File: src/rtl/fb_port_arbiter.sv
`default_nettype none
// ============================================================================
// Module   : fb_port_arbiter
// Purpose  : Shares one single-port 256x240x8 frame-buffer RAM between the
//            PPU pixel writer (through a small FIFO) and the VGA scanline
//            prefetcher, which copies a complete line into the line buffer.
// Revision : 1.0  initial release
// ----------------------------------------------------------------------------
// Ports
//   clk, reset_n          clock, asynchronous active-low reset
//   ppu_wr_valid/_ready   PPU write handshake; ready = FIFO not full
//   ppu_wr_x/_y/_pixel    PPU pixel coordinate and palette index
//   line_req/_y           1-cycle pulse to fetch line line_req_y
//   line_busy/line_done   fetch in progress / 1-cycle completion pulse
//   err_overrun           sticky, line_req while a fetch was in progress
//   lb_we/lb_addr/lb_data line-buffer write port
//   fb_en/fb_we/fb_addr/fb_wdata/fb_rdata   frame-buffer RAM port
// ============================================================================
module fb_port_arbiter #(
    parameter int FIFO_DEPTH     = 4,
    parameter int RD_LATENCY     = 2,
    parameter int WR_SLOT_PERIOD = 8,
    parameter int LINE_W         = 256,
    parameter int LINE_H         = 240
) (
    input  logic        clk,
    input  logic        reset_n,
    input  logic        ppu_wr_valid,
    output logic        ppu_wr_ready,
    input  logic [7:0]  ppu_wr_x,
    input  logic [7:0]  ppu_wr_y,
    input  logic [7:0]  ppu_wr_pixel,
    input  logic        line_req,
    input  logic [7:0]  line_req_y,
    output logic        line_busy,
    output logic        line_done,
    output logic        err_overrun,
    output logic        lb_we,
    output logic [7:0]  lb_addr,
    output logic [7:0]  lb_data,
    output logic        fb_en,
    output logic        fb_we,
    output logic [15:0] fb_addr,
    output logic [7:0]  fb_wdata,
    input  logic [7:0]  fb_rdata
);

    localparam int         c_aw     = $clog2(FIFO_DEPTH);
    localparam int         c_cw     = c_aw + 1;
    localparam int         c_rw     = $clog2(WR_SLOT_PERIOD + 1);
    localparam logic [7:0] c_last_x = 8'(LINE_W - 1);
    localparam logic [8:0] c_line_h = 9'(LINE_H);

    typedef enum logic [1:0] {
        S_IDLE  = 2'd0,
        S_FETCH = 2'd1,
        S_DRAIN = 2'd2
    } state_t;

    // ------------------------------------------------------------------
    // State
    // ------------------------------------------------------------------
    state_t                  state_q, state_d;
    logic [7:0]              y_q, y_d;
    logic                    oor_q, oor_d;
    logic [7:0]              rd_x_q, rd_x_d;
    logic [7:0]              ret_x_q, ret_x_d;
    logic [c_rw-1:0]         rd_run_q, rd_run_d;
    logic [RD_LATENCY-1:0]   vld_q, vld_d;
    logic                    busy_q, busy_d;
    logic                    done_q, done_d;
    logic                    err_q, err_d;
    logic                    last_q, last_d;
    logic                    lb_we_q, lb_we_d;
    logic [7:0]              lb_addr_q, lb_addr_d;
    logic [7:0]              lb_data_q, lb_data_d;
    logic                    fb_en_q, fb_en_d;
    logic                    fb_we_q, fb_we_d;
    logic [15:0]             fb_addr_q, fb_addr_d;
    logic [7:0]              fb_wdata_q, fb_wdata_d;

    logic [23:0]             mem_q [FIFO_DEPTH];
    logic [c_aw-1:0]         wptr_q, wptr_d;
    logic [c_aw-1:0]         rptr_q, rptr_d;
    logic [c_cw-1:0]         cnt_q, cnt_d;
    logic                    rdy_q, rdy_d;

    // ------------------------------------------------------------------
    // Combinational helpers
    // ------------------------------------------------------------------
    logic        w_push, w_pop, w_full, w_ne, w_ret, w_accept, w_wr_go, w_slot;
    logic [23:0] w_head;
    logic        w_head_ok;

    assign w_push    = ppu_wr_valid && rdy_q;
    assign w_full    = (cnt_q == c_cw'(FIFO_DEPTH));
    assign w_ne      = (cnt_q != '0);
    assign w_head    = mem_q[rptr_q];
    assign w_head_ok = ({1'b0, w_head[23:16]} < c_line_h);
    assign w_ret     = vld_q[RD_LATENCY-1];
    assign w_accept  = line_req && (state_q == S_IDLE);
    // A fetch read may only be displaced by a write when the FIFO is
    // backing up or the read run has used up its allowance.
    assign w_slot    = w_ne && (w_full || (rd_run_q == c_rw'(WR_SLOT_PERIOD)));

    always_comb begin
        state_d    = state_q;
        y_d        = y_q;
        oor_d      = oor_q;
        rd_x_d     = rd_x_q;
        ret_x_d    = ret_x_q;
        rd_run_d   = rd_run_q;
        busy_d     = busy_q;
        done_d     = 1'b0;
        err_d      = err_q | (line_req && (state_q != S_IDLE));
        last_d     = 1'b0;
        lb_we_d    = 1'b0;
        lb_addr_d  = lb_addr_q;
        lb_data_d  = lb_data_q;
        fb_en_d    = 1'b0;
        fb_we_d    = 1'b0;
        fb_addr_d  = fb_addr_q;
        fb_wdata_d = fb_wdata_q;
        w_wr_go    = 1'b0;
        // Track reads at the RAM port, so the pipeline lines up with fb_rdata.
        vld_d      = (vld_q << 1) | RD_LATENCY'(fb_en_q & ~fb_we_q);

        if (w_ret) begin
            lb_we_d   = 1'b1;
            lb_addr_d = ret_x_q;
            lb_data_d = fb_rdata;
            last_d    = (ret_x_q == c_last_x);
            ret_x_d   = ret_x_q + 8'd1;
        end

        case (state_q)
            S_IDLE: begin
                w_wr_go = w_ne;
                if (w_accept) begin
                    state_d  = S_FETCH;
                    y_d      = line_req_y;
                    oor_d    = ({1'b0, line_req_y} >= c_line_h);
                    rd_x_d   = 8'd0;
                    ret_x_d  = 8'd0;
                    rd_run_d = '0;
                    busy_d   = 1'b1;
                end
            end
            S_FETCH: begin
                if (oor_q) begin
                    // Out-of-range line: fill with zeros, RAM stays free for writes.
                    w_wr_go   = w_ne;
                    lb_we_d   = 1'b1;
                    lb_addr_d = ret_x_q;
                    lb_data_d = 8'd0;
                    last_d    = (ret_x_q == c_last_x);
                    ret_x_d   = ret_x_q + 8'd1;
                    if (ret_x_q == c_last_x) begin
                        state_d = S_DRAIN;
                    end
                end else if (w_slot) begin
                    w_wr_go  = 1'b1;
                    rd_run_d = '0;
                end else begin
                    fb_en_d   = 1'b1;
                    fb_we_d   = 1'b0;
                    fb_addr_d = {y_q, rd_x_q};
                    rd_x_d    = rd_x_q + 8'd1;
                    rd_run_d  = w_ne ? rd_run_q + c_rw'(1) : '0;
                    if (rd_x_q == c_last_x) begin
                        state_d = S_DRAIN;
                    end
                end
            end
            S_DRAIN: begin
                w_wr_go = w_ne;
                // last_q marks the cycle lb_we is high for the final pixel.
                if (last_q) begin
                    state_d = S_IDLE;
                    done_d  = 1'b1;
                    busy_d  = 1'b0;
                end
            end
            default: begin
                state_d = S_IDLE;
                busy_d  = 1'b0;
            end
        endcase

        // Writes pop the FIFO head; off-screen entries are discarded silently.
        w_pop = w_wr_go;
        if (w_wr_go && w_head_ok) begin
            fb_en_d    = 1'b1;
            fb_we_d    = 1'b1;
            fb_addr_d  = {w_head[23:16], w_head[15:8]};
            fb_wdata_d = w_head[7:0];
        end

        wptr_d = w_push ? wptr_q + c_aw'(1) : wptr_q;
        rptr_d = w_pop  ? rptr_q + c_aw'(1) : rptr_q;
        cnt_d  = cnt_q + c_cw'(w_push) - c_cw'(w_pop);
        rdy_d  = (cnt_d != c_cw'(FIFO_DEPTH));
    end

    // FIFO storage carries no reset; occupancy is tracked by cnt_q.
    always_ff @(posedge clk) begin
        if (w_push) begin
            mem_q[wptr_q] <= {ppu_wr_y, ppu_wr_x, ppu_wr_pixel};
        end
    end

    always_ff @(posedge clk or negedge reset_n) begin
        if (!reset_n) begin
            state_q    <= S_IDLE;
            y_q        <= 8'd0;
            oor_q      <= 1'b0;
            rd_x_q     <= 8'd0;
            ret_x_q    <= 8'd0;
            rd_run_q   <= '0;
            vld_q      <= '0;
            busy_q     <= 1'b0;
            done_q     <= 1'b0;
            err_q      <= 1'b0;
            last_q     <= 1'b0;
            lb_we_q    <= 1'b0;
            lb_addr_q  <= 8'd0;
            lb_data_q  <= 8'd0;
            fb_en_q    <= 1'b0;
            fb_we_q    <= 1'b0;
            fb_addr_q  <= 16'd0;
            fb_wdata_q <= 8'd0;
            wptr_q     <= '0;
            rptr_q     <= '0;
            cnt_q      <= '0;
            rdy_q      <= 1'b0;
        end else begin
            state_q    <= state_d;
            y_q        <= y_d;
            oor_q      <= oor_d;
            rd_x_q     <= rd_x_d;
            ret_x_q    <= ret_x_d;
            rd_run_q   <= rd_run_d;
            vld_q      <= vld_d;
            busy_q     <= busy_d;
            done_q     <= done_d;
            err_q      <= err_d;
            last_q     <= last_d;
            lb_we_q    <= lb_we_d;
            lb_addr_q  <= lb_addr_d;
            lb_data_q  <= lb_data_d;
            fb_en_q    <= fb_en_d;
            fb_we_q    <= fb_we_d;
            fb_addr_q  <= fb_addr_d;
            fb_wdata_q <= fb_wdata_d;
            wptr_q     <= wptr_d;
            rptr_q     <= rptr_d;
            cnt_q      <= cnt_d;
            rdy_q      <= rdy_d;
        end
    end

    assign ppu_wr_ready = rdy_q;
    assign line_busy    = busy_q;
    assign line_done    = done_q;
    assign err_overrun  = err_q;
    assign lb_we        = lb_we_q;
    assign lb_addr      = lb_addr_q;
    assign lb_data      = lb_data_q;
    assign fb_en        = fb_en_q;
    assign fb_we        = fb_we_q;
    assign fb_addr      = fb_addr_q;
    assign fb_wdata     = fb_wdata_q;

endmodule
`default_nettype wire

File: config.mk
export PLATFORM = asap7
export DESIGN_NAME = fb_port_arbiter
export DESIGN_NICKNAME = d
export VERILOG_FILES = /design/src/rtl/fb_port_arbiter.sv
export SDC_FILE = /design/constraint.sdc
export NUM_CORES = 1
export LEC_CHECK = 0
export CAP_MARGIN = 20
export CORE_MARGIN = 2
export CORE_UTILIZATION = 55
export CORNER = WC
export DETAILED_ROUTE_END_ITERATION = 8
export DONT_BUFFER_PORTS = 1
export PLACE_DENSITY = 0.85
export SLEW_MARGIN = 25
export SYNTH_ARGS = -nofsm -noshare
export SYNTH_HDL_FRONTEND = slang
export SYNTH_SLANG_ARGS = --single-unit
File: constraint.sdc
# times in ps, capacitances in fF
create_clock -name clk -period 760 [get_ports clk]
set_clock_uncertainty 20 [all_clocks]
set_input_delay 38 -clock clk [delete_from_list [all_inputs] [get_ports clk]]
set_output_delay 38 -clock clk [all_outputs]
set_load 2 [all_outputs]
# Word-level counts from Yosys, hierarchy flattened
# Memories as Yosys holds them, arrays and structs flattened.
# Cells that the tools add are included.
op_classes:
  addsub: 7
  magnitude_cmp: 2
  n_eq_ne: 16
  n_mux: 51
  bitwise: 5
  reduce_logical: 18
op_table:
  columns: ["cell", "n"]
  rows:
  - ["2-to-1 mux 8 bit", 12]
  - ["2-to-1 mux 16 bit", 4]
  - ["one-hot mux 8 bit (2 select lines)", 2]
  - ["2-to-1 mux 1 bit", 19]
  - ["adder 8 x 1 -> 8 bit, second input constant", 2]
  - ["== test 8 bit, second input constant", 2]
  - ["2-to-1 mux 4 bit", 4]
  - ["2-to-1 mux 2 bit", 6]
  - ["inequality test 3 bit, second input constant", 4]
  - ["AND reduction 3 bit", 3]
  - [">= comparator 8 bit, second input constant", 1]
  - ["< comparator 8 bit, second input constant", 1]
  - ["inequality test 2 bit, second input constant", 4]
  - ["one-hot mux 4 bit (2 select lines)", 1]
  - ["one-hot mux 2 bit (3 select lines)", 1]
  - ["nonzero test 2 bit", 3]
  - ["logical AND 1 bit", 5]
  - ["AND reduction 5 bit", 1]
  - ["adder 2 x 1 -> 2 bit, second input constant", 2]
  - ["adder 4 x 1 -> 4 bit, second input constant", 1]
  - ["== test 4 bit, second input constant", 1]
  - ["inequality test 2 x 1 -> 1 bit, second input constant", 2]
  - ["AND reduction 4 bit", 1]
  - ["adder 3 x 1 -> 3 bit", 1]
  - ["16 further kinds", 16]
totals:
  register_bits: 88
  ram_bits: 96
  out_inout_bits: 47
  word_cells: 122
  memories: 1
memory_table:
  columns: ["name", "depth", "width", "rd", "rd_ports_with_merged_regs", "write_ports", "line_no", "text"]
  rows:
  - ["mem_q", 4, 24, 1, 0, 1, "82", "logic [23:0] mem_q [FIFO_DEPTH];"]

# Logic depth before layout (Yosys ltp)
depth:
  word_depth: 9
  depth_mapped: 11
  mapped_depth_nobuf: 9

# Least setup slack after synthesis
# No wires, ideal clock.
synth_path:
  path_kind: "register -> register"
  startpoint: "reg cnt_q[1]"
  endpoint: "reg rdy_q, in the netlist ppu_wr_ready"
  setup_time_ps: 33.5
  arrival_ps: 509.4
  setup_slack_ps: 197.1
  stages_incl_launch_ff: 10
  period_less_slack_ps: 562.9
  cell_sequence: "DFFASRHQNx1 > NAND2x1 > OA31x2 > AO221x1 > BUFx6f > XNOR2x2 > NOR2x1 > FAx1 > NAND2x1 > OR2x2"
synth_between:
  elab_chain_cells: 8
  word_cells_on_any_way: 10
synth_lines:
  columns: ["item", "line_no", "text"]
  rows:
  - ["start: declaration", "85", "logic [c_cw-1:0] cnt_q, cnt_d;"]
  - ["start signal: assignment", "257", "cnt_q <= cnt_d;"]
  - ["== test 3 bit", "96", "assign w_full = (cnt_q == c_cw'(FIFO_DEPTH));"]
  - ["logical OR 1 bit", "104", "assign w_slot = w_ne && (w_full || (rd_run_q == c_rw'(WR_SLOT_PERIOD)));"]
  - ["logical AND 1 bit", "104", null]
  - ["2-to-1 mux 1 bit", "161", "end else if (w_slot) begin"]
  - ["2-to-1 mux 1 bit", "150", "if (oor_q) begin"]
  - ["one-hot mux 1 bit (2 select lines)", "136", "case (state_q)"]
  - ["subtractor 3 x 1 -> 3 bit *", "201", "cnt_d = cnt_q + c_cw'(w_push) - c_cw'(w_pop);"]
  - ["inequality test 3 bit *", "202", "rdy_d = (cnt_d != c_cw'(FIFO_DEPTH));"]
  - ["via rdy_d", "86", "logic rdy_q, rdy_d;"]
  - ["end signal: assignment", "258", "rdy_q <= rdy_d;"]
  - ["end: declaration", "86", null]
# The timed path passes the listed nets; every way through them passes the cells marked *.
# A chain may end at the register's enable or synchronous reset.

# Worst setup path after layout
layout_path:
  startpoint: "reg rptr_q[0]"
  endpoint: "reg fb_addr_q[1], in the netlist fb_addr[1]"
layout_between:
  elab_chain_cells: 5
  word_cells_on_any_way: 8
layout_lines:
  columns: ["item", "line_no", "text"]
  rows:
  - ["start: declaration", "84", "logic [c_aw-1:0] rptr_q, rptr_d;"]
  - ["start signal: assignment", "256", "rptr_q <= rptr_d;"]
  - ["memory read (4 x 24 bit) *", null, null]
  - ["< comparator 8 bit", "99", "assign w_head_ok = ({1'b0, w_head[23:16]} < c_line_h);"]
  - ["logical AND 1 bit", "192", "if (w_wr_go && w_head_ok) begin"]
  - ["inequality test 2 x 1 -> 1 bit (no source line) or nonzero test 2 bit (tied branches)", null, null]
  - ["AND reduction 3 bit (no source line)", null, null]
  - ["end signal: assignment", "253", "fb_addr_q <= fb_addr_d;"]
  - ["end: declaration", "79", "logic [15:0] fb_addr_q, fb_addr_d;"]
# Mark *: on every way between the ends. The rest lies on a longest branch, timed or not.

==> run_results.csv <==
group,metric,value,unit
sta,worstMarginPinSlew,228,ps
critical_path,path_delay_family,"buffers and inverters",
floorplanning,die_h,19.0,µm
synth,synthDistinctLibCells,34,
sta,period_minus_slack,645,ps
critical_path,critical_path_buf_inv_count,4,
sta,fin_crit_sh,84.9,%
grt,track_usage,8.08,%
outcome,outcome,"complete, no violations",
final_layout,nets,1210,
power,ir_drop,3190,µV
synth,synth_area,124,µm²
worst_hold_path,min_from,"line_req_y[5]",
run,maxCapViolations,0,
power,p_comb_share,47.8,%
critical_path,end_kind,"register",
grt,grt_max_degree,89,
clocking,cts.sinks,184,
sta,grt_setup_unrepaired,"false",
sta,fmax,1550,MHz
clocking,clockRootBuffer,"BUFx4",
worst_hold_path,hold_path_class,"in -> reg",
critical_path,crit_path_cell_trace,"BUFx5 -> BUFx16f -> AND2x2 -> AO211x2 -> AOI22x1 -> AO21x2 -> INVx1 -> BUFx3 -> AO221x1",
detailed_routing,antenna_left,0,
sta,slew_headroom,28.8,%
critical_path,arrival,716,ps
detailed_routing,wire_per_inst,1.90,µm
floorplanning,dieWidth,19.0,µm
detailed_routing,viasPerCell,6.72,
power,swShare,34.1,%
placed_design,place_congestion,0.579,
detailed_routing,drt_pass1_iterations,4,
synth,synth_area_per_cell,0.139,µm²
final_layout,drive_gt1_share,35.6,%
placed_design,placed_cells,1032,
power,p_int,0.889,mW
final_layout,stdcell_count,1286,
synth,synth_seq_area_share,49.6,%
floorplanning,die-area,361,µm²
power,switchingPower,0.461,mW
clocking,cts.clk_slew.worst_paths,25,ps
power,pwr-share-clk,16.4,%
sta,slew_violations,0,
critical_path,path_max_fanout,41,
clocking,tritoncts,"done",
power,p_leak,1540,nW
critical_path,required,831,ps
critical_path,r2r-start,"rptr_q[0]$_DFFE_PN0P_",
synth,ys_seq_elements,184,
placed_design,port_buffers,0,
clocking,htree_levels,4,
clocking,cts_buffer_depth,2,
placed_design,hpwl,1560,µm
final_layout,area_delta_synth_final,21.5,%
detailed_routing,drc,0,
clocking,cts_setup_buffers,0,
critical_path,crit_start,"rptr_q[0]$_DFFE_PN0P_",
grt,grt_pass1_wl,3900,µm
synth,syn_inst,891,
floorplanning,rows,54,
sta,setup_violations,0,
synth,yosysWarnings,1,
critical_path,cpPeakStageDelay,94,ps
power,p_per_area,8990,mW/mm²
clocking,clk_latency,129,ps
detailed_routing,wl,2450,µm
power,power.share.sequential,35.8,%
critical_path,slowest_stage,"DFFASRHQNx1",
critical_path,path_class,"reg -> reg",
detailed_routing,vias,8640,
final_layout,diodes,0,
detailed_routing,drtIter0Drc,251,
sta,hold_viol,0,
critical_path,cp-start-kind,"register",
grt,grt_pass1_vias,7837,
floorplanning,ios,91,
sta,fin_tns_setup,0,ps
floorplanning,start_util,56.9,%
clocking,cts-buffers-inserted,17,
grt,grt_overflow,0,
floorplanning,core_area,217,µm²
final_layout,fill_cells,1003,
## flip-flops by register name, summed over array words and instances (netlist names), 2 cells and up
register / flops
cnt_q: 3
fb_addr: 16
fb_wdata: 8
lb_addr: 8
lb_data: 8
mem_q: 96
rd_run_q: 4
rd_x_q: 8
ret_x_q: 8
rptr_q: 2
state_q: 2
vld_q: 2
wptr_q: 2
y_q: 8
## what timing repair did
action | CTS | global route
hold buffers | 214 | 3
hold endpoints to repair | 217 | 3
endpoints found under the setup margin | 0 | 0
## layout make-up
| type | instances | area, µm² | area share [%] |
|---|---|---|---|
| well taps | 108 | 3.15 | 2.09 |
| clock buffers | 29 | 6.43 | 4.28 |
| clock inverters | 3 | 0.292 | 0.194 |
| repair buffers | 230 | 17.8 | 11.8 |
| multi-input cells | 536 | 52.7 | 35.1 |
| flip-flops and latches | 184 | 61.4 | 40.8 |
| inverters | 108 | 4.75 | 3.16 |
| tie cells | 88 | 3.85 | 2.56 |
## worst reg2reg max path, stage by stage, from the launching register on
cell	delay, ps
DFFASRHQNx1	94
BUFx5	73
BUFx16f	80
AND2x2	41
AO211x2	39
AOI22x1	21
AO21x2	82
INVx1	65
BUFx3	54
AO221x1	41
## worst paths after layout
path / slack, ps / to / cells after the start
max in group asynchronous: 624 / line_done$_DFF_PN0_ / 5
hold reg to reg: 48 / vld_q[1]$_DFF_PN0_ / 1
setup / recovery: 115 / fb_addr[1]$_DFFE_PN0P_ / 9
min in group asynchronous: 7 / lb_data[1]$_DFF_PN0_ / 5
hold / removal: 4 / y_q[5]$_DFFE_PN0P_ / 5
setup reg to reg: 115 / fb_addr[1]$_DFFE_PN0P_ / 9
## cells in the mapped netlist, drive strengths merged
master     instances  area share, %
AO21             137            9.8
NOR2             114            8.1
INV              108            3.8
DFFHQN            96             23
DFFASRHQN         88             27
BUF               62            3.9
NAND2             58            4.1
OA211             48            4.5
AND2              30            2.2
OA21              24            2.0
OR2               24            1.7
OAI21             23            2.2
OR3               18            1.3
AND3              14           0.99
AO211              8            1.5
XNOR2              8            1.0
AO221              6           0.71
OR4                5           0.41
AO32               4           0.38
AOI21              4           0.38
AOI22              2           0.24
OA31               2           0.35
OAI22              2           0.24
XOR2               2           0.26
AND5               1          0.094
FA                 1           0.16
OR5                1          0.094
TIEHI              1          0.035
## layout by cell type (no fill, tap or decap), types with 4 or more instances in the layout
cell type	count
AO21x2	9
BUFx24	5
OA211x2	48
NOR2x1	114
AND3x1	14
NAND2x1	58
XNOR2x2	8
OR3x1	18
BUFx2	218
INVx1	106
BUFx10	17
DFFASRHQNx1	88
AOI21x1	4
BUFx4f	6
AO32x1	4
DFFHQNx1	96
AND2x2	29
OA21x2	24
OR2x2	24
BUFx3	5
OR4x1	5
AO221x1	6
OAI21x1	23
AO211x2	8
AO21x1	128
TIEHIx1	88
## metrics by stage
step / cell area, µm² / total power [mW] / setup slack (ps) / hold slack, ps / utilization (%)
6_report: 150 / 1.35 / 115 / 4.37 / 69.2
5_1_grt: 150 / 1.40 / 97.7 / 0.224 / 69.2
4_1_cts: 149 / 1.34 / 83.3 / -1.77 / 68.6
3_5_place_dp: 127 / 1.05 / 88.0 / -5.86 / 58.2
3_3_place_gp: 127 / 1.04 / 99.0 / -5.91 / 58.2
2_1_floorplan: 128 / 1.02 / 197 / -10.2 / -
## layer usage
metal  global-route usage, %  vias up  wire [µm]
M2                      18.6     4664        896
M5                      1.67        0         46
M1                         -     3361          -
M3                      16.8      555       1230
M6                         0        0          0
M7                         0        -          0
M4                      2.26       60        274
## kinds of logic after synthesis
family                   synth area share [%]
buffers and inverters                    7.75
flip-flops                               49.6
other                                  0.0354
adder cells (fa/ha/maj)                 0.165
XOR/XNOR                                 1.30
AO/OA/AOI/OAI                            22.3
AND/OR/NAND/NOR                          18.9
## power by group through the flow
stage               clock (mW)  sequential (mW)  combinational [mW]
floorplan                    0            0.476               0.540
CTS                      0.223            0.483               0.631
finish                   0.222            0.484               0.645
detailed placement           0            0.489               0.562
global placement             0            0.487               0.554
global route             0.231            0.490               0.678
(Power assumes the default switching activity.)
